===== src/rtl/histeq_master_fsm.sv =====
// -----------------------------------------------------------------------------
// histeq_master_fsm
//
// Top-level sequencer for histogram_equalizer_core. It steps the core through
// its three phases (histogram, CDF, divider/output write), separated by
// one-cycle gaps so each sub-block sees its start level drop cleanly. It also
// flags the end of input data by watching the histogram read address, and it
// reports completion, a run cycle count and an optional watchdog error.
//
// Optional feature macro: HISTEQ_PHASE_TIMEOUT_EN
//   defined   : per-phase watchdog; a phase that runs TIMEOUT_CYCLES cycles
//               without its done flag sends the FSM to ERROR (reset-only exit)
//   undefined : no watchdog, error tied low, ERROR unreachable
//
// Ports:
//   clock                       system clock
//   reset                       synchronous, active-high reset
//   start                       run request, sampled only in IDLE
//   histogram_input_mem_raddr0  histogram read address 0 (monitored)
//   histogram_computation_done  histogram phase done (level)
//   cdf_done                    CDF phase done (level)
//   divider_done                divider/output phase done (level)
//   start_histogram             high exactly while in HIST
//   start_cdf                   high exactly while in CDF
//   start_divider               high exactly while in DIV
//   input_mem_read_finished     last input word read seen in HIST (sticky)
//   busy                        high in HIST..DONE
//   done                        one-cycle completion pulse
//   error                       sticky watchdog error
//   fsm_state                   current state encoding
//   total_cycles                cycles spent in HIST..DIV of the last/current run
//
// All outputs are registered: they are decoded from the next state so they
// line up with the state register.
// -----------------------------------------------------------------------------
module histeq_master_fsm #(
  parameter logic [15:0] LAST_INPUT_ADDR = 16'd4095,
  parameter logic [23:0] TIMEOUT_CYCLES  = 24'd1000000,
  parameter int unsigned CYCLE_CNT_W     = 32
) (
  input  logic                   clock,
  input  logic                   reset,
  input  logic                   start,
  input  logic [15:0]            histogram_input_mem_raddr0,
  input  logic                   histogram_computation_done,
  input  logic                   cdf_done,
  input  logic                   divider_done,
  output logic                   start_histogram,
  output logic                   start_cdf,
  output logic                   start_divider,
  output logic                   input_mem_read_finished,
  output logic                   busy,
  output logic                   done,
  output logic                   error,
  output logic [2:0]             fsm_state,
  output logic [CYCLE_CNT_W-1:0] total_cycles
);

  typedef enum logic [2:0] {
    StIdle  = 3'd0,
    StHist  = 3'd1,
    StGap1  = 3'd2,
    StCdf   = 3'd3,
    StGap2  = 3'd4,
    StDiv   = 3'd5,
    StDone  = 3'd6,
    StError = 3'd7
  } state_e;

  localparam logic [CYCLE_CNT_W-1:0] CycOne = {{(CYCLE_CNT_W-1){1'b0}}, 1'b1};
  localparam logic [CYCLE_CNT_W-1:0] CycMax = {CYCLE_CNT_W{1'b1}};

  state_e state_q, state_d;
  logic   timeout;
  logic   counting;

`ifdef HISTEQ_PHASE_TIMEOUT_EN
  logic [23:0] phase_cnt;
  logic        in_phase;
  logic        phase_flag;

  always_comb begin
    in_phase   = 1'b0;
    phase_flag = 1'b0;
    case (state_q)
      StHist: begin in_phase = 1'b1; phase_flag = histogram_computation_done; end
      StCdf:  begin in_phase = 1'b1; phase_flag = cdf_done;                   end
      StDiv:  begin in_phase = 1'b1; phase_flag = divider_done;               end
      default: ;
    endcase
    // A done flag in the limit cycle wins over the timeout.
    timeout = in_phase && !phase_flag && (phase_cnt == (TIMEOUT_CYCLES - 24'd1));
  end
`else
  assign timeout = 1'b0;
`endif

  // Next state. Done flags are only looked at in their own phase, so a stale
  // level from a previous run cannot skip a phase.
  always_comb begin
    state_d = state_q;
    case (state_q)
      StIdle:  if (start)                      state_d = StHist;
      StHist:  if (histogram_computation_done) state_d = StGap1;
      StGap1:                                  state_d = StCdf;
      StCdf:   if (cdf_done)                   state_d = StGap2;
      StGap2:                                  state_d = StDiv;
      StDiv:   if (divider_done)               state_d = StDone;
      StDone:                                  state_d = StIdle;
      StError:                                 state_d = StError;
      default:                                 state_d = StIdle;
    endcase
    if (timeout) begin
      state_d = StError;
    end
  end

  // Cycle counter runs through both gaps as well as the three phases.
  assign counting = (state_q == StHist) || (state_q == StGap1) || (state_q == StCdf) ||
                    (state_q == StGap2) || (state_q == StDiv);

  always_ff @(posedge clock) begin
    if (reset) begin
      state_q                 <= StIdle;
      fsm_state               <= 3'd0;
      start_histogram         <= 1'b0;
      start_cdf               <= 1'b0;
      start_divider           <= 1'b0;
      busy                    <= 1'b0;
      done                    <= 1'b0;
      error                   <= 1'b0;
      input_mem_read_finished <= 1'b0;
      total_cycles            <= '0;
`ifdef HISTEQ_PHASE_TIMEOUT_EN
      phase_cnt               <= 24'd0;
`endif
    end else begin
      state_q         <= state_d;
      fsm_state       <= state_d;
      start_histogram <= (state_d == StHist);
      start_cdf       <= (state_d == StCdf);
      start_divider   <= (state_d == StDiv);
      busy            <= (state_d != StIdle) && (state_d != StError);
      done            <= (state_d == StDone);
`ifdef HISTEQ_PHASE_TIMEOUT_EN
      error           <= (state_d == StError);
      // Counter value equals the number of cycles already spent in the phase.
      if ((state_d == state_q) &&
          ((state_q == StHist) || (state_q == StCdf) || (state_q == StDiv))) begin
        phase_cnt <= phase_cnt + 24'd1;
      end else begin
        phase_cnt <= 24'd0;
      end
`else
      error           <= 1'b0;
`endif

      if ((state_q == StIdle) && start) begin
        total_cycles <= '0;
      end else if (counting && (total_cycles != CycMax)) begin
        total_cycles <= total_cycles + CycOne;
      end

      if (state_d == StIdle) begin
        input_mem_read_finished <= 1'b0;
      end else if ((state_q == StHist) &&
                   (histogram_input_mem_raddr0 == LAST_INPUT_ADDR)) begin
        input_mem_read_finished <= 1'b1;
      end
    end
  end

endmodule


===== config.mk =====
export PLATFORM = ihp-sg13g2
export DESIGN_NAME = histeq_master_fsm
export DESIGN_NICKNAME = d
export VERILOG_FILES = /design/src/rtl/histeq_master_fsm.sv
export SDC_FILE = /design/constraint.sdc
export NUM_CORES = 1
export LEC_CHECK = 0
export ABC_AREA = 1
export BUFFER_PORTS_ARGS = -buffer_cell sg13g2_buf_2
export CORE_ASPECT_RATIO = 1.2
export CORE_MARGIN = 20
export CORE_UTILIZATION = 40
export CTS_CLUSTER_DIAMETER = 60
export CTS_CLUSTER_SIZE = 6
export DETAILED_ROUTE_END_ITERATION = 10
export PLACE_DENSITY = 0.67
export SLEW_MARGIN = 20
export SYNTH_ARGS = -nofsm -noshare
export SYNTH_HDL_FRONTEND = slang
export SYNTH_SLANG_ARGS = --single-unit
export TNS_END_PERCENT = 5

===== constraint.sdc =====
create_clock -name clock -period 3 [get_ports clock]
set_clock_uncertainty 0.15 [all_clocks]
set_input_delay 0.15 -clock clock [delete_from_list [all_inputs] [get_ports clock]]
set_output_delay 0.15 -clock clock [all_outputs]
set_load 0.02 [all_outputs]

===== ihp-sg13g2_excerpts/config.mk =====
# Some lines of ihp-sg13g2/config.mk
# A value set with ?= is a default, which the design's own settings replace.
export DONT_USE_CELLS += \
sg13g2_lgcp_1 \
sg13g2_sighold \
sg13g2_slgcp_1 \
sg13g2_dfrbp_2
export IO_PLACER_V ?= Metal2
export IO_PLACER_H ?= Metal3
export CORE_MARGIN ?= 17.5
export PLACE_DENSITY ?= 0.65
export MIN_ROUTING_LAYER    ?= Metal2
export MAX_ROUTING_LAYER    ?= Metal5

===== ihp-sg13g2_excerpts/tech.lef =====
# Some lines of ihp-sg13g2/lef/sg13g2_tech.lef
LAYER Metal1
  TYPE ROUTING ;
  DIRECTION HORIZONTAL ;
  PITCH 0.42 ;
  WIDTH 0.16 ;
END Metal1
LAYER Metal2
  TYPE ROUTING ;
  DIRECTION VERTICAL ;
  PITCH 0.48 ;
  WIDTH 0.20 ;
END Metal2
LAYER Metal3
  TYPE ROUTING ;
  DIRECTION HORIZONTAL ;
  PITCH 0.42 ;
  WIDTH 0.20 ;
END Metal3
LAYER Metal4
  TYPE ROUTING ;
  DIRECTION VERTICAL ;
  PITCH 0.48 ;
  WIDTH 0.20 ;
END Metal4
LAYER Metal5
  TYPE ROUTING ;
  DIRECTION HORIZONTAL ;
  PITCH 0.42 ;
  WIDTH 0.20 ;
END Metal5
# Some lines of ihp-sg13g2/lef/sg13g2_stdcell.lef
SITE CoreSite
  CLASS CORE ;
  SIZE 0.48 BY 3.78 ;
END CoreSite

===== ihp-sg13g2_excerpts/setRC.tcl =====
# Some lines of ihp-sg13g2/setRC.tcl
# Resistance in kohm and capacitance in pF, per um of wire. Final timing uses extracted values instead.
set_layer_rc -layer Metal2 -resistance 2.53519E-03 -capacitance 1.69121E-04
set_layer_rc -layer Metal3 -resistance 1.54329E-03 -capacitance 1.82832E-04
set_layer_rc -layer Metal4 -resistance 6.31424E-04 -capacitance 1.66454E-04
set_layer_rc -layer Metal5 -resistance 6.84051E-04 -capacitance 8.57431E-05
set_wire_rc -signal -resistance 2.07259E-03 -capacitance 1.73072E-04
set_wire_rc -clock -resistance 2.48603E-03 -capacitance 1.44812E-04

===== ihp-sg13g2_excerpts/cells.lib =====
/* Excerpt of the cell library that the flow read, with its values unchanged. Cells: for some kinds
   of gate, the type with the most total area after synthesis of the first run. Some cells of the
   worst setup path after synthesis of the first run are included. Delay tables are given for some
   arcs of that path. Further tables are examples, with their first few index points only.
   Everything else is left out. */
/* ihp-sg13g2/lib/sg13g2_stdcell_typ_1p20V_25C.lib */
library (sg13g2_stdcell_typ_1p20V_25C) {
  delay_model : table_lookup;
  capacitive_load_unit (1,pf);
  leakage_power_unit : "1pW";
  time_unit : "1ns";
  voltage_unit : "1V";
  input_threshold_pct_fall : 50;
  input_threshold_pct_rise : 50;
  nom_temperature : 25;
  nom_voltage : 1.2;
  output_threshold_pct_fall : 50;
  output_threshold_pct_rise : 50;
  slew_lower_threshold_pct_fall : 20;
  slew_lower_threshold_pct_rise : 20;
  slew_upper_threshold_pct_fall : 80;
  slew_upper_threshold_pct_rise : 80;
  operating_conditions (sg13g2_stdcell_typ_1p20V_25C) {
    process : 1;
    temperature : 25;
    voltage : 1.2;
  }
  power_lut_template (POWER_7x7ds1) {
    variable_1 : input_transition_time;
    variable_2 : total_output_net_capacitance;
  }
  lu_table_template (TIMING_DELAY_7x7ds1) {
    variable_1 : input_net_transition;
    variable_2 : total_output_net_capacitance;
  }
  power_lut_template (passive_POWER_7x1ds1) {
    variable_1 : input_transition_time;
  }
  cell (sg13g2_buf_4) {
    area : 14.5152;
    pin (X) {
      direction : "output";
      function : "A";
      timing () {
        related_pin : "A";
        timing_sense : positive_unate;
        timing_type : combinational;
        cell_fall (TIMING_DELAY_7x7ds1) {
          index_1 ("0.0186, 0.0966, 0.174, 0.3294, 0.6408, 1.263, 2.5074");
          index_2 ("0.001, 0.0936, 0.156, 0.2592, 0.432, 0.72, 1.2");
          values ( \
            "0.0624446, 0.126646, 0.162059, 0.219971, 0.3164, 0.47678, 0.744084", \
            "0.0998451, 0.165055, 0.200625, 0.258456, 0.354944, 0.515315, 0.782426", \
            "0.124525, 0.191821, 0.227359, 0.285247, 0.381483, 0.541902, 0.809068", \
            "0.159644, 0.231784, 0.267445, 0.325087, 0.421314, 0.581694, 0.848629", \
            "0.206049, 0.287523, 0.324136, 0.381138, 0.476863, 0.636349, 0.903047", \
            "0.260422, 0.356317, 0.393672, 0.451581, 0.546171, 0.704788, 0.970741", \
            "0.316414, 0.433542, 0.476436, 0.536923, 0.632485, 0.792146, 1.05667" \
          );
        }
      }
    }
    pin (A) {
      direction : "input";
      capacitance : 0.00370215;
    }
  }
  cell (sg13g2_dfrbpq_1) {
    area : 48.9888;
    cell_leakage_power : 510.516;
    pin (Q) {
      direction : "output";
      function : "IQ";
    }
    pin (CLK) {
      direction : "input";
      capacitance : 0.00276968;
      internal_power () {
        rise_power (passive_POWER_7x1ds1) {
          index_1 ("0.0186, 0.0966");
          values ( \
            "0.0110468, 0.0106605" \
          );
        }
      }
    }
    pin (D) {
      direction : "input";
      capacitance : 0.00141962;
    }
    pin (RESET_B) {
      direction : "input";
      capacitance : 0.00508666;
    }
    ff (IQ,IQN) {
      clear : "RESET_B'";
      clocked_on : "CLK";
      next_state : "D";
    }
  }
  cell (sg13g2_nand2_1) {
    area : 7.2576;
    cell_leakage_power : 81.2456;
    pin (Y) {
      direction : "output";
      function : "!(A*B)";
    }
    pin (A) {
      direction : "input";
      capacitance : 0.00288593;
    }
    pin (B) {
      direction : "input";
      capacitance : 0.00297812;
    }
  }
  cell (sg13g2_nand4_1) {
    area : 10.8864;
    pin (Y) {
      direction : "output";
      function : "!(A*B*C*D)";
      timing () {
        related_pin : "A";
        timing_sense : negative_unate;
        timing_type : combinational;
        cell_fall (TIMING_DELAY_7x7ds1) {
          index_1 ("0.0186, 0.0966, 0.174, 0.3294, 0.6408, 1.263, 2.5074");
          index_2 ("0.001, 0.0234, 0.039, 0.0648, 0.108, 0.18, 0.3");
          values ( \
            "0.0571422, 0.23621, 0.358715, 0.560983, 0.899797, 1.46363, 2.40448", \
            "0.0832838, 0.269501, 0.392465, 0.595222, 0.934148, 1.49842, 2.43911", \
            "0.101703, 0.302745, 0.426483, 0.629321, 0.968394, 1.53301, 2.47339", \
            "0.128065, 0.362824, 0.492718, 0.69756, 1.03638, 1.60097, 2.54196", \
            "0.166688, 0.458366, 0.607765, 0.829731, 1.17673, 1.74079, 2.68016", \
            "0.222943, 0.598115, 0.783269, 1.04512, 1.43144, 2.02012, 2.9652", \
            "0.306275, 0.798252, 1.03454, 1.36326, 1.83016, 2.50546, 3.51282" \
          );
        }
      }
    }
    pin (A) {
      direction : "input";
      capacitance : 0.00287103;
    }
    pin (B) {
      direction : "input";
      capacitance : 0.00301034;
    }
    pin (C) {
      direction : "input";
      capacitance : 0.00302907;
    }
    pin (D) {
      direction : "input";
      capacitance : 0.00299934;
    }
  }
  cell (sg13g2_nor2_1) {
    area : 7.2576;
    cell_leakage_power : 82.9235;
    pin (Y) {
      direction : "output";
      function : "!(A+B)";
      internal_power () {
        related_pin : "B";
        rise_power (POWER_7x7ds1) {
          index_1 ("0.0186, 0.0966");
          index_2 ("0.001, 0.0234");
          values ( \
            "0.00214703, 0.00254861", \
            "0.00206685, 0.00230515" \
          );
        }
      }
    }
    pin (A) {
      direction : "input";
      capacitance : 0.00304068;
    }
    pin (B) {
      direction : "input";
      capacitance : 0.00291906;
    }
  }
  cell (sg13g2_nor3_2) {
    area : 16.3296;
    pin (Y) {
      direction : "output";
      function : "!(A+B+C)";
      timing () {
        related_pin : "C";
        timing_sense : negative_unate;
        timing_type : combinational;
        cell_rise (TIMING_DELAY_7x7ds1) {
          index_1 ("0.0186, 0.0966, 0.174, 0.3294, 0.6408, 1.263, 2.5074");
          index_2 ("0.001, 0.0468, 0.078, 0.1296, 0.216, 0.36, 0.6");
          values ( \
            "0.0462979, 0.253526, 0.390759, 0.617562, 0.997037, 1.62928, 2.68308", \
            "0.0695274, 0.282839, 0.420789, 0.648393, 1.02916, 1.66096, 2.71514", \
            "0.0837911, 0.313448, 0.451341, 0.678827, 1.05892, 1.69223, 2.74592", \
            "0.103388, 0.372808, 0.514885, 0.74282, 1.1224, 1.75539, 2.80949", \
            "0.131708, 0.469908, 0.631673, 0.872589, 1.25616, 1.88833, 2.94145", \
            "0.171893, 0.606864, 0.806901, 1.08925, 1.50625, 2.1514, 3.20189", \
            "0.229713, 0.794729, 1.05377, 1.40776, 1.91268, 2.63493, 3.73142" \
          );
        }
      }
    }
    pin (A) {
      direction : "input";
      capacitance : 0.00575969;
    }
    pin (B) {
      direction : "input";
      capacitance : 0.0057518;
    }
    pin (C) {
      direction : "input";
      capacitance : 0.00557185;
    }
  }
}

* Yosys cells after proc, flatten, opt, wreduce, memory -nomap -nowiden
Index checks and enable logic that the tools add are counted.
** Word-level totals
- Flip-flop bits (word level) :: 41
- Input port bits :: 22
- Logic and storage cells :: 41
- Output and inout port bits :: 42
** Operators by class
- Reductions and logical operators :: 13
- Equal/unequal tests :: 14
- Multiplexer cells :: 5
- $add $sub $neg :: 1
** Operators by type and width (count)
- 32-bit by 1-bit adder with 32-bit output (second input constant) :: 1
- 32-bit != test (second input constant) :: 1
- 3-bit case mux with 8 select lines :: 1
- 3-bit == test (second input constant) :: 6
- 16-bit by 12-bit == test with 1-bit output (second input constant) :: 1
- 3-bit 2-to-1 mux :: 4
- 3-bit by 2-bit == test with 1-bit output (second input constant) :: 3
- 3-bit by 1-bit == test with 1-bit output (second input constant) :: 2
- 3-bit zero test :: 2
- 1-bit logical AND :: 4
- 1-bit logical OR :: 4
- 2-bit OR reduction :: 2
- 3-bit != test (second input constant) :: 1
- 3-bit nonzero test :: 1

* Longest topological paths before layout
Gate-level depths: netlist of the first run.
- Word-level depth :: 6
- Depth in mapped cells :: 12
- Depth with buffers taken out :: 12

* Worst setup path before layout of the first run
Ideal clock, no wire load.
- Kind :: reg2reg
- From :: reg total_cycles[2]
- To :: reg total_cycles[14]
- Data required time :: 2.724 ns
- Setup slack :: 1.083 ns
- Path buffers :: 2
- Stages on the path, launching flop included :: 13
- Data arrival time :: 1.641 ns
- Setup time :: 0.126 ns
- Clock period less this slack :: 1.917 ns
- Path through :: dfrbpq_1 inv_8 nor3_2 nand4_1 nor3_2 nand4_1 nor3_2 nand4_1 buf_4 nand2_2 buf_8 nor2_1 nor3_2
** Between the ends
- Cells in the longest elaborated chain, start to end :: 2
- Elaborated cells on any way between the ends :: 3
- Those cells by class :: add/sub: 1; eq/ne: 1; reduce/logical: 1
** Ends and longest elaborated chain
- start, declared :: RTL line 56 : output logic [CYCLE_CNT_W-1:0] total_cycles
- start signal, assigned :: RTL line 161 : total_cycles <= total_cycles + CycOne;
- branches (longest 2 deep; another with 32-bit by 1-bit adder with 32-bit output)
Several ways; the timed one is not identified.
A chain may end at the register's enable or synchronous reset.

* Final worst setup path of the first run
- From :: reg total_cycles[2]
- To :: reg total_cycles[0]
** Between the ends
- Cells in the longest elaborated chain, start to end :: 2
** Ends and longest elaborated chain
- 32-bit != test :: RTL line 160 : end else if (counting && (total_cycles != CycMax)) begin
- 1-bit logical AND :: RTL line 160
No other way between the ends.

* Cells and area after synthesis of the first run, for the excerpt's cell types
** Instances and area
- dfrbpq_1 :: count 41, total area 2008.5 µm²
- nor2_1 :: count 41, total area 297.6 µm²
- nand2_1 :: count 38, total area 275.8 µm²
- nand4_1 :: count 9, total area 98.0 µm²
- nor3_2 :: count 5, total area 81.6 µm²
- buf_4 :: count 3, total area 43.5 µm²
- other types (21) :: count 127, total area 1166.7 µm²
- all cells :: count 264, total area 3971.7 µm²

* Cell delays on the worst setup path before layout of the first run
Ideal clock, no wire load.
** Start of the path
- Kind :: reg2reg
- Launch clock arrival :: 0.0000 ns
** Arc by arc
- dfrbpq_1 :: timing arc CLK -> Q, transitions rise -> rise, input slew 0.0000 ns, load capacitance 0.0493 pF, arc delay 0.2844 ns, output arrival 0.2844 ns
- inv_8 :: timing arc A -> Y, transitions rise -> fall, input slew 0.2068 ns, load capacitance 0.0089 pF, arc delay 0.0459 ns, output arrival 0.3303 ns
- nor3_2 :: timing arc A -> Y, transitions fall -> rise, input slew 0.0353 ns, load capacitance 0.0119 pF, arc delay 0.1240 ns, output arrival 0.4543 ns
- nand4_1 :: timing arc A -> Y, transitions rise -> fall, input slew 0.1158 ns, load capacitance 0.0194 pF, arc delay 0.2442 ns, output arrival 0.6985 ns
- nor3_2 :: timing arc C -> Y, transitions fall -> rise, input slew 0.2480 ns, load capacitance 0.0080 pF, arc delay 0.1311 ns, output arrival 0.8296 ns
- nand4_1 :: timing arc A -> Y, transitions rise -> fall, input slew 0.1182 ns, load capacitance 0.0115 pF, arc delay 0.1779 ns, output arrival 1.0075 ns
- nor3_2 :: timing arc C -> Y, transitions fall -> rise, input slew 0.1700 ns, load capacitance 0.0111 pF, arc delay 0.1337 ns, output arrival 1.1411 ns
- nand4_1 :: timing arc A -> Y, transitions rise -> fall, input slew 0.1254 ns, load capacitance 0.0036 pF, arc delay 0.1119 ns, output arrival 1.2531 ns
- buf_4 :: timing arc A -> X, transitions fall -> fall, input slew 0.0927 ns, load capacitance 0.0256 pF, arc delay 0.1153 ns, output arrival 1.3684 ns
- nand2_2 :: timing arc A -> Y, transitions fall -> rise, input slew 0.0364 ns, load capacitance 0.0218 pF, arc delay 0.0572 ns, output arrival 1.4256 ns
- buf_8 :: timing arc A -> X, transitions rise -> rise, input slew 0.0781 ns, load capacitance 0.0477 pF, arc delay 0.1032 ns, output arrival 1.5288 ns
- nor2_1 :: timing arc B -> Y, transitions rise -> fall, input slew 0.0393 ns, load capacitance 0.0058 pF, arc delay 0.0400 ns, output arrival 1.5687 ns
- nor3_2 :: timing arc B -> Y, transitions fall -> rise, input slew 0.0380 ns, load capacitance 0.0014 pF, arc delay 0.0726 ns, output arrival 1.6414 ns
** At the end point
- Data arrival time :: 1.6414 ns
- Data required time :: 2.7242 ns
- Setup slack :: 1.0829 ns

==> flow_summary_export.csv, run 1 <==
group,metric,value,unit
run_status,status,"finished clean",
synthesis,synth_cells,264,
clocking,clkLatencyLatePin,0.23,ns
route,drt-total-wl,7.860,mm
setup_path,cp.required,2.95,ns
synthesis,yosys_warnings,1,
sta,rsz0062_at_grt,"no",
synthesis,yosysTopAreaCell,"dfrbpq_1",
layout,finalNetCount,402,
sta,timing.final.crit_share,0.7490,
setup_path,critical_path_class,"flop to flop",
placement,port-buffer-count,62,
layout,area_delta_synth_final,25.90,%
clocking,cts_resized,0,
sta,clock.fmax,445.0,MHz
sta,fin_ws,0.7529,ns
sta,drv_slew,0,
floorplanning,fp.dieH,149.2,um
route,wl_per_cell,20.42,um
clocking,clockBufferDepth,2,
power_and_ir_drop,ir_worst_vdd,1.681,mV
sta,relSlewSlack,0.8831,
synthesis,yosysUniqueCellTypes,27,
power_and_ir_drop,p_total,1.143,mW
clocking,numCtsBuffers,9,
setup_path,arrival,2.20,ns
synthesis,ys_ff_latch,41,
route,drt_iter0_drc,88,
layout,n_antenna_cell,0,
synthesis,syn_area,3972,um^2
job,max_cap_violations,0,
power_and_ir_drop,combPwrFrac,0.108,
route,num_vias,1920,
layout,final_common_cell,"buf_2",
setup_path,critPathLaunchType,"flop",
synthesis,syn_avg_cell_area,15.04,um^2
sta,fin_tns_setup,0,ns
global_routing,antenna_found_initial,0,
power_and_ir_drop,power.leakage,298.7,nW
sta,finalSetupViolCount,0,
sta,hold_viol_final,0,
sta,drv_fanout,0,
layout,final_cell_mix,"62 x buf_2, 41 x nor2_1, 41 x dfrbpq_1, 41 x tiehi, 38 x nand2_1",
floorplanning,initial_utilization,0.4136,
floorplanning,design.portCount,64,
power_and_ir_drop,clockPowerShare,0.215,
floorplanning,die-area,19530,um^2
synthesis,synthTopCellsByArea,"dfrbpq_1 51%, nor2_1 7.5%, nand2_1 6.9%",
route,via_per_inst,4.987,
floorplanning,num_rows,28,
setup_path,path_max_fanout,8,
power_and_ir_drop,pwr-share-seq,0.677,
setup_path,crit-reg2reg-capture,"total_cycles[0]",
power_and_ir_drop,p_int,0.9241,mW
sta,post-route-min-period,2.247,ns
clocking,h-tree-depth,3,
setup_path,cp-end-kind,"flop",
worst_hold_path,hold_path_class,"input pin to flop",
clocking,cts_sinks,41,
layout,drive_above_1_share,0.2286,
global_routing,grt_max_degree,9,
route,drc,0,
global_routing,grt_pass1_wl,12.12,mm
worst_hold_path,hold_depth,3,
setup_path,cp_cell_sequence,"inv_8 -> nor3_2 -> nand4_1 -> nor3_2 -> nand4_1 -> nor3_2 -> nand4_1 -> nand2_2 -> buf_1 -> nor2b_1 -> nor3_1",
route,ant_nets,0,
synthesis,synth_top_area_share,0.5057,
placement,gp_congestion,0.5761,
floorplanning,die_w,131.0,um
floorplanning,core,9602,um^2
clocking,root_buffer,"buf_4",
global_routing,track_usage,0.05654,
power_and_ir_drop,switchingPower,0.2184,mW
worst_hold_path,hold-path-endpoint,"start_histogram",
power_and_ir_drop,p_per_area,228.5,nW/um^2
setup_path,cp_slowest_cell,"nand4_1",
clocking,clk_pin_slew,0.05,ns
sta,tightest_slew,0.2931,ns
setup_path,r2r_slack,0.75,ns
setup_path,r2r.worst_path.cells,11,
clocking,cts_tree,"done",
power_and_ir_drop,sw_frac_of_total,0.1911,
floorplanning,n_tap_cell,0,
placement,dpl.hpwl,6.327,mm
setup_path,max_stage_delay,0.29,ns
sta,holdWs,0.01690,ns
placement,dp_slack,0.7529,ns
global_routing,grt-ovfl-total,0,
setup_path,worstReg2RegStart,"total_cycles[2]",
route,first_pass_iters,4,
global_routing,grt_pass1_vias,1932,
worst_hold_path,worstHoldStart,"histogram_computation_done",
synthesis,seq_area_frac_synth,0.5057,
-- Yosys cell counts (all sizes together) --
cell,number
a21o,2
a21oi,23
and2,7
and3,1
buf,8
dfrbpq,41
inv,23
nand2,48
nand3,6
nand3b,1
nand4,9
nor2,41
nor2b,11
nor3,14
nor4,2
o21ai,18
tiehi,1
tielo,1
xnor2,5
xor2,2
-- state kept, by name, indices dropped and copies added, names as in the netlist --
register                 count
busy                         1
input_mem_read_finished      1
start_histogram              1
state_q                      3
start_divider                1
total_cycles                32
start_cdf                    1
done                         1
-- worst max-delay path, delay by kind of cell, from the launching register on --
| family | cells | cell delay (ns) |
|---|---|---|
| simple gates | 9 | 1.43 |
| flops | 1 | 0.27 |
| buf+inv | 2 | 0.25 |
-- power by group through the flow --
stage | Combinational, mW | Sequential, mW | Clock [mW]
after floorplan | 0.0770 | 0.793 | 0
after global placement | 0.121 | 0.783 | 0
after detailed placement | 0.122 | 0.784 | 0
after CTS | 0.124 | 0.774 | 0.258
after global routing | 0.136 | 0.774 | 0.278
final | 0.123 | 0.774 | 0.246
-- cells by family after synthesis --
| logic type | Yosys count | share of synthesized area |
|---|---|---|
| simple gates | 140 | 0.3052 |
| compound gates | 43 | 0.1000 |
| flops | 41 | 0.5057 |
| buf+inv | 31 | 0.05984 |
| xor+xnor | 7 | 0.02558 |
| other cells | 2 | 0.003655 |
-- area by class of cell --
type | count | area (um^2)
inverters | 23 | 137.9
flip-flops and latches | 41 | 2009
tie cells | 42 | 304.8
clock buffers | 9 | 130.6
fillers | 602 | 4601
clock inverters | 7 | 38.10
repair buffers | 73 | 669.5
multi-input cells | 190 | 1711
-- through the flow --
step	util	instances	area, um^2
global placement	0.4981	366	4783
global route	0.5208	385	5000
CTS	0.5208	385	5000
detailed placement	0.4981	366	4783
floorplan	-	304	4262
finish	0.5208	385	5000
-- worst max-delay path by stage --
stage                         start               end  slack (ns)
detailed placement  total_cycles[2]   total_cycles[0]        0.75
global placement    total_cycles[2]   total_cycles[1]        0.87
floorplan           total_cycles[2]  total_cycles[14]        1.08
CTS                 total_cycles[2]   total_cycles[0]        0.73
global route        total_cycles[2]   total_cycles[0]        0.57
finish              total_cycles[2]   total_cycles[0]        0.75
-- metal layers --
metal | vias up | track usage | wire (um)
Metal5 | - | 0 | 0
Metal4 | 0 | 0 | 146
Metal3 | 28 | 0.08469 | 3354
Metal2 | 802 | 0.1510 | 4358
Metal1 | 1090 | - | -
-- timing repair --
action / 4_1_cts / 5_1_grt
hold buffers: 3 / 0
setup buffers: 0 / 0
setup endpoints to repair: 0 / 0
hold endpoints to repair: 5 / 0
Note: power is estimated with default switching activity, not from simulation.
==> run 2, diff against run 1 <==
Settings changed: ABC_AREA 1 to 0, PLACE_DENSITY 0.67 to 0.68.
Clock period 3 ns to 1.89 ns, I/O delays scaled along.
==> flow_summary_export.csv, run 2 <==
group,metric,value,unit
synthesis,yosysTopAreaCell,"dfrbpq_1",
setup_path,r2r.worst_path.cells,6,
global_routing,grt_pass1_wl,14.01,mm
sta,tightest_slew,0.3848,ns
route,first_pass_iters,4,
route,dr_wl_metal3,3.794,mm
route,drt-total-wl,8.928,mm
layout,finalInstanceArea,5414,um^2
route,ant_nets,0,
sta,drv_fanout,0,
setup_path,path_max_fanout,8,
route,via_per_inst,5.762,
setup_path,cp.required,1.85,ns
placement,gp_congestion,0.5882,
power_and_ir_drop,ir_worst_vdd,2.434,mV
route,drc,0,
layout,final_cell_mix,"63 x buf_2, 41 x dfrbpq_1, 41 x tiehi",
layout,largest_registers,"total_cycles: 32 flops, state_q: 3 flops",
layout,largest_reg_flops,32,
floorplanning,design.portCount,64,
setup_path,cp_slowest_cell,"dlygate4sd3_1",
layout,n_antenna_cell,0,
sta,timing.final.crit_share,0.9040,
synthesis,synth_common_cells,"41 x dfrbpq_1, 31 x a21oi_1, 24 x nor2_1, 22 x o21ai_1, 17 x nor3_1",
synthesis,yosys_warnings,1,
route,drt_iter0_drc,98,
route,wl_per_cell,22.38,um
clocking,clockBufferDepth,2,
setup_path,worstSetupEndpoint,"input_mem_read_finished",
setup_path,cp_cell_sequence,"nor2_1 -> nand3b_1 -> dlygate4sd3_1 -> or3_1 -> dlygate4sd3_1 -> a21oi_1",
floorplanning,core,10260,um^2
layout,post-route-util,0.5277,
placement,port-buffer-count,62,
job,max_cap_violations,0,
layout,finalNetCount,416,
synthesis,synth_top_area_share,0.4757,
clocking,h-tree-depth,3,
layout,drive_above_1_share,0.2030,
floorplanning,fp.dieH,152.5,um
global_routing,grt_pass1_vias,2266,
synthesis,synthTopCellsByArea,"dfrbpq_1 48%, a21oi_1 6.7%, o21ai_1 4.7%",
setup_path,critical_path_class,"flop to flop",
clocking,numCtsBuffers,9,
synthesis,syn_avg_cell_area,15.75,um^2
setup_path,max_stage_delay,0.39,ns
setup_path,crit-reg2reg-capture,"input_mem_read_finished",
synthesis,yosysMostFrequentCell,"dfrbpq_1",
clocking,cts_sinks,41,
floorplanning,die-area,20410,um^2
placement,dpl.hpwl,6.846,mm
setup_path,cpMostUsedCell,"dlygate4sd3_1",
synthesis,syn_area,4222,um^2
worst_hold_path,hold_path_class,"input pin to flop",
global_routing,antenna_found_initial,0,
sta,hold_viol_final,0,
run_status,status,"finished clean",
floorplanning,num_rows,29,
route,metal4_length,172,um
global_routing,grt-ovfl-total,0,
synthesis,seq_area_frac_synth,0.4757,
clocking,cts_tree,"done",
power_and_ir_drop,p_per_area,322.8,nW/um^2
sta,finalSetupViolCount,0,
clocking,clk_pin_slew,0.04,ns
synthesis,synthXorXnorAreaFrac,0.003438,
synthesis,synth_cells,268,
synthesis,ys_ff_latch,41,
sta,post-route-min-period,1.709,ns
synthesis,synth_compound_area_frac,0.1169,
sta,drv_slew,0,
clocking,root_buffer,"buf_4",
floorplanning,initial_utilization,0.4115,
synthesis,ys.flop_type,"dfrbpq_1",
sta,clock.fmax,585.3,MHz
setup_path,startpoint,"state_q[1]",
synthesis,yosysUniqueCellTypes,30,
power_and_ir_drop,power.leakage,319.7,nW
global_routing,track_usage,0.06231,
layout,final_common_cell,"buf_2",
floorplanning,n_tap_cell,0,
sta,rsz0062_at_grt,"no",
sta,relSlewSlack,0.8465,
setup_path,cp-end-kind,"flop",
clocking,clkLatencyLatePin,0.23,ns
synthesis,synth-simple-area-share,0.3408,
placement,dpl-instance-area,5098,um^2
setup_path,critPathLaunchType,"flop",
floorplanning,die_w,133.8,um
setup_path,arrival,1.67,ns
route,num_vias,2299,
sta,fin_tns_setup,0,ns
setup_path,r2r_slack,0.18,ns
layout,area_delta_synth_final,28.23,%
route,top_layer_used,"Metal4",
layout,top_register,"total_cycles",
global_routing,grt_max_degree,9,
synthesis,synth_comb_area_leader,"simple AND/OR/NAND/NOR gates",
route,wl_metal2,4.961,mm
sta,fin_ws,0.1814,ns
synthesis,synth_mux_area_frac,0.02578,
setup_path,worstReg2RegStart,"state_q[1]",
placement,dp_slack,0.2387,ns
==> run 2: stage by stage <==
stage | total power, mW | cells | hold WS [ns]
2_1_floorplan | 1.305 | 308 | 0.002642
6_report | 1.748 | 399 | 0.05796
5_1_grt | 1.819 | 399 | 0.05307
3_3_place_gp | 1.361 | 374 | 0.1102
3_5_place_dp | 1.364 | 374 | 0.1103
4_1_cts | 1.760 | 399 | 0.04581
==> run 2: final cells by class <==
cell class	instances	area (um^2)
Clock buffer	9	130.6
Clock inverter	7	38.10
Fill cell	622	4846
Inverter	13	70.76
Multi-Input combinational cell	203	2056
Sequential cell	41	2009
Tie cell	42	304.8
Timing Repair Buffer	84	805.6
==> run 2: kinds of logic after synthesis <==
group,count (synthesis)
other,2
AO/OA/AOI/OAI,54
AND/OR/NAND/NOR,142
XOR/XNOR,1
flip-flops,41
multiplexers,6
buffers and inverters,22
==> run 2: timing repair <==
| item | CTS | global route |
|---|---|---|
| hold buffers | 9 | 0 |
| hold endpoints to repair | 7 | 0 |
| setup endpoints to repair | 0 | 0 |
| setup buffers | 0 | 0 |
| gates resized for setup | 0 | 0 |
==> run 2: worst min path at each step <==
| stage | slack, ns | from | cells after the start | to |
|---|---|---|---|---|
| floorplan | 0.003 | reset | 1 | start_cdf |
| global placement | 0.11 | divider_done | 2 | start_divider |
| global route | 0.05 | start | 4 | start_histogram |
| detailed placement | 0.11 | divider_done | 2 | start_divider |
| CTS | 0.05 | start | 4 | start_histogram |
| finish | 0.06 | start | 4 | start_histogram |
==> run 2: where the power goes <==
part	internal, mW	switching [mW]
Combinational	0.0567	0.0916
Sequential	1.20	0.0130
Clock	0.186	0.203
==> run 2: per-layer routing <==
layer	up-vias	track usage
Metal1	1223	-
Metal2	1042	0.1647
Metal3	34	0.09252
Metal4	0	0.0004561
Metal5	-	0
==> run 2: worst max-delay path: cells and delay by family, from the launching register on <==
kind | cells | cell delay [ns]
buffers and inverters | 2 | 0.78
and+or+nand+nor | 3 | 0.35
DFF | 1 | 0.24
AOI/OAI and AO/OA | 1 | 0.07
==> run 3, diff against run 2 <==
Settings changed: BUFFER_PORTS_ARGS -buffer_cell sg13g2_buf_2 to not set, DONT_BUFFER_PORTS set to 1, PLACE_DENSITY 0.68 to 0.61.
==> flow_summary_export.csv, run 3 (synthesis results as in run 2) <==
group,metric,value,unit
placement,port-buffer-count,0,
setup_path,critical_path_class,"flop to flop",
setup_path,cp-end-kind,"flop",
clocking,cts_sinks,41,
power_and_ir_drop,ir_worst_vdd,2.879,mV
floorplanning,n_tap_cell,0,
clocking,clockBufferDepth,2,
setup_path,r2r.worst_path.cells,7,
sta,fin_tns_setup,0,ns
run_status,status,"finished clean",
global_routing,grt_max_degree,9,
floorplanning,die-area,20410,um^2
setup_path,arrival,1.77,ns
route,via_per_inst,5.946,
sta,fin_ws,0.08342,ns
global_routing,grt-ovfl-total,0,
layout,multi_input_comb_area,2056,um^2
floorplanning,num_rows,29,
route,drc,0,
layout,ff_latch_area,2009,um^2
sta,hold_viol_final,0,
clocking,root_buffer,"buf_4",
placement,dp_slack,0.2073,ns
global_routing,antenna_found_initial,0,
sta,rsz0062_at_grt,"no",
global_routing,track_usage,0.06122,
clocking,cts_tree,"done",
setup_path,startpoint,"state_q[1]",
job,max_cap_violations,0,
floorplanning,core,10260,um^2
route,wl_per_cell,24.57,um
sta,drv_slew,0,
route,drt_iter0_drc,85,
floorplanning,initial_utilization,0.4115,
layout,top_register,"total_cycles",
layout,largest_reg_flops,32,
placement,dpl.hpwl,6.852,mm
global_routing,grt_pass1_wl,13.59,mm
route,first_pass_iters,4,
sta,clock.fmax,553.5,MHz
floorplanning,die_w,133.8,um
floorplanning,fp.dieH,152.5,um
setup_path,path_max_fanout,8,
power_and_ir_drop,power.leakage,341.3,nW
layout,area_delta_synth_final,18.26,%
clocking,h-tree-depth,3,
route,num_vias,2111,
sta,post-route-min-period,1.807,ns
clocking,clk_pin_slew,0.04,ns
layout,n_antenna_cell,0,
route,drt-total-wl,8.721,mm
clocking,numCtsBuffers,9,
route,ant_nets,0,
setup_path,critPathLaunchType,"flop",
global_routing,grt_pass1_vias,2064,
setup_path,crit-reg2reg-capture,"input_mem_read_finished",
setup_path,worstReg2RegStart,"state_q[1]",
sta,relSlewSlack,0.8447,
setup_path,worstSetupEndpoint,"input_mem_read_finished",
placement,gp_congestion,0.5648,
layout,drive_above_1_share,0.05634,
sta,timing.final.crit_share,0.9559,
placement,dpl-instance-area,4658,um^2
layout,finalInstanceArea,4993,um^2
clocking,cts_setup_buffers,0,
layout,fill_cells,626,
clocking,clkLatencyLatePin,0.23,ns
sta,drv_fanout,0,
sta,tightest_slew,0.3894,ns
power_and_ir_drop,p_per_area,346.2,nW/um^2
layout,largest_registers,"total_cycles: 32 flops, state_q: 3 flops",
floorplanning,design.portCount,64,
setup_path,r2r_slack,0.08,ns
worst_hold_path,hold_path_class,"input pin to flop",
setup_path,cp.required,1.85,ns
sta,finalSetupViolCount,0,
layout,final_cell_mix,"41 x dfrbpq_1, 41 x tiehi, 31 x a21oi_1",
layout,finalNetCount,372,
run 3: changes by cell type in the layout (fill, tap and decap cells not counted), sizes merged:
cell / change
dlygate4sd3: +1
buf: -45
run 3: area by class of cell:
cell class | count | share of cell area
Multi-Input combinational cell | 203 | 0.4117
Sequential cell | 41 | 0.4023
Timing Repair Buffer | 40 | 0.07703
Tie cell | 42 | 0.06105
Clock buffer | 9 | 0.02616
Inverter | 13 | 0.01417
Clock inverter | 7 | 0.007631
run 3: power breakdown:
part | internal [mW] | switching [mW]
Clock | 0.186 | 0.202
Combinational | 0.0418 | 0.0884
Sequential | 1.20 | 0.0129
run 3: worst min-delay path by stage:
| stage | startpoint | to | slack, ns | depth (start not counted) |
|---|---|---|---|---|
| floorplan | reset | start_cdf | 0.003 | 1 |
| global placement | reset | start_cdf | 0.009 | 1 |
| detailed placement | reset | start_cdf | 0.01 | 1 |
| CTS | divider_done | busy | 0.18 | 5 |
| global route | divider_done | start_divider | 0.17 | 2 |
| finish | divider_done | start_divider | 0.19 | 2 |
run 3: layer usage:
metal / vias up / part of all wire / wire [um] / global-route usage
Metal5: - / 0 / 0 / 0
Metal4: 0 / 0.014 / 119 / 0
Metal2: 943 / 0.56 / 4893 / 0.1660
Metal3: 23 / 0.43 / 3708 / 0.08796
Metal1: 1145 / - / - / -
run 3: critical path, cell delays in order (launching register included):
cell           delay [ns]
dfrbpq_1             0.19
buf_2                0.14
nor2_1               0.14
nand3b_1             0.10
dlygate4sd3_1        0.39
or3_1                0.12
dlygate4sd3_1        0.38
a21oi_1              0.07
run 3: what timing repair did:
| action | CTS | global route |
|---|---|---|
| gates resized for setup | 0 | 2 |
| hold endpoints to repair | 14 | 0 |
| hold buffers | 10 | 0 |
| endpoints found under the setup margin | 0 | 1 |
run 3: metrics by stage:
stage,total power [mW],hold slack (ns),util,cells
6_report,1.729,0.1862,0.4866,355
5_1_grt,1.792,0.1743,0.4866,355
4_1_cts,1.743,0.1757,0.4863,355
3_5_place_dp,1.341,0.01177,0.4539,329
3_3_place_gp,1.339,0.009110,0.4539,329
2_1_floorplan,1.305,0.002642,-,308
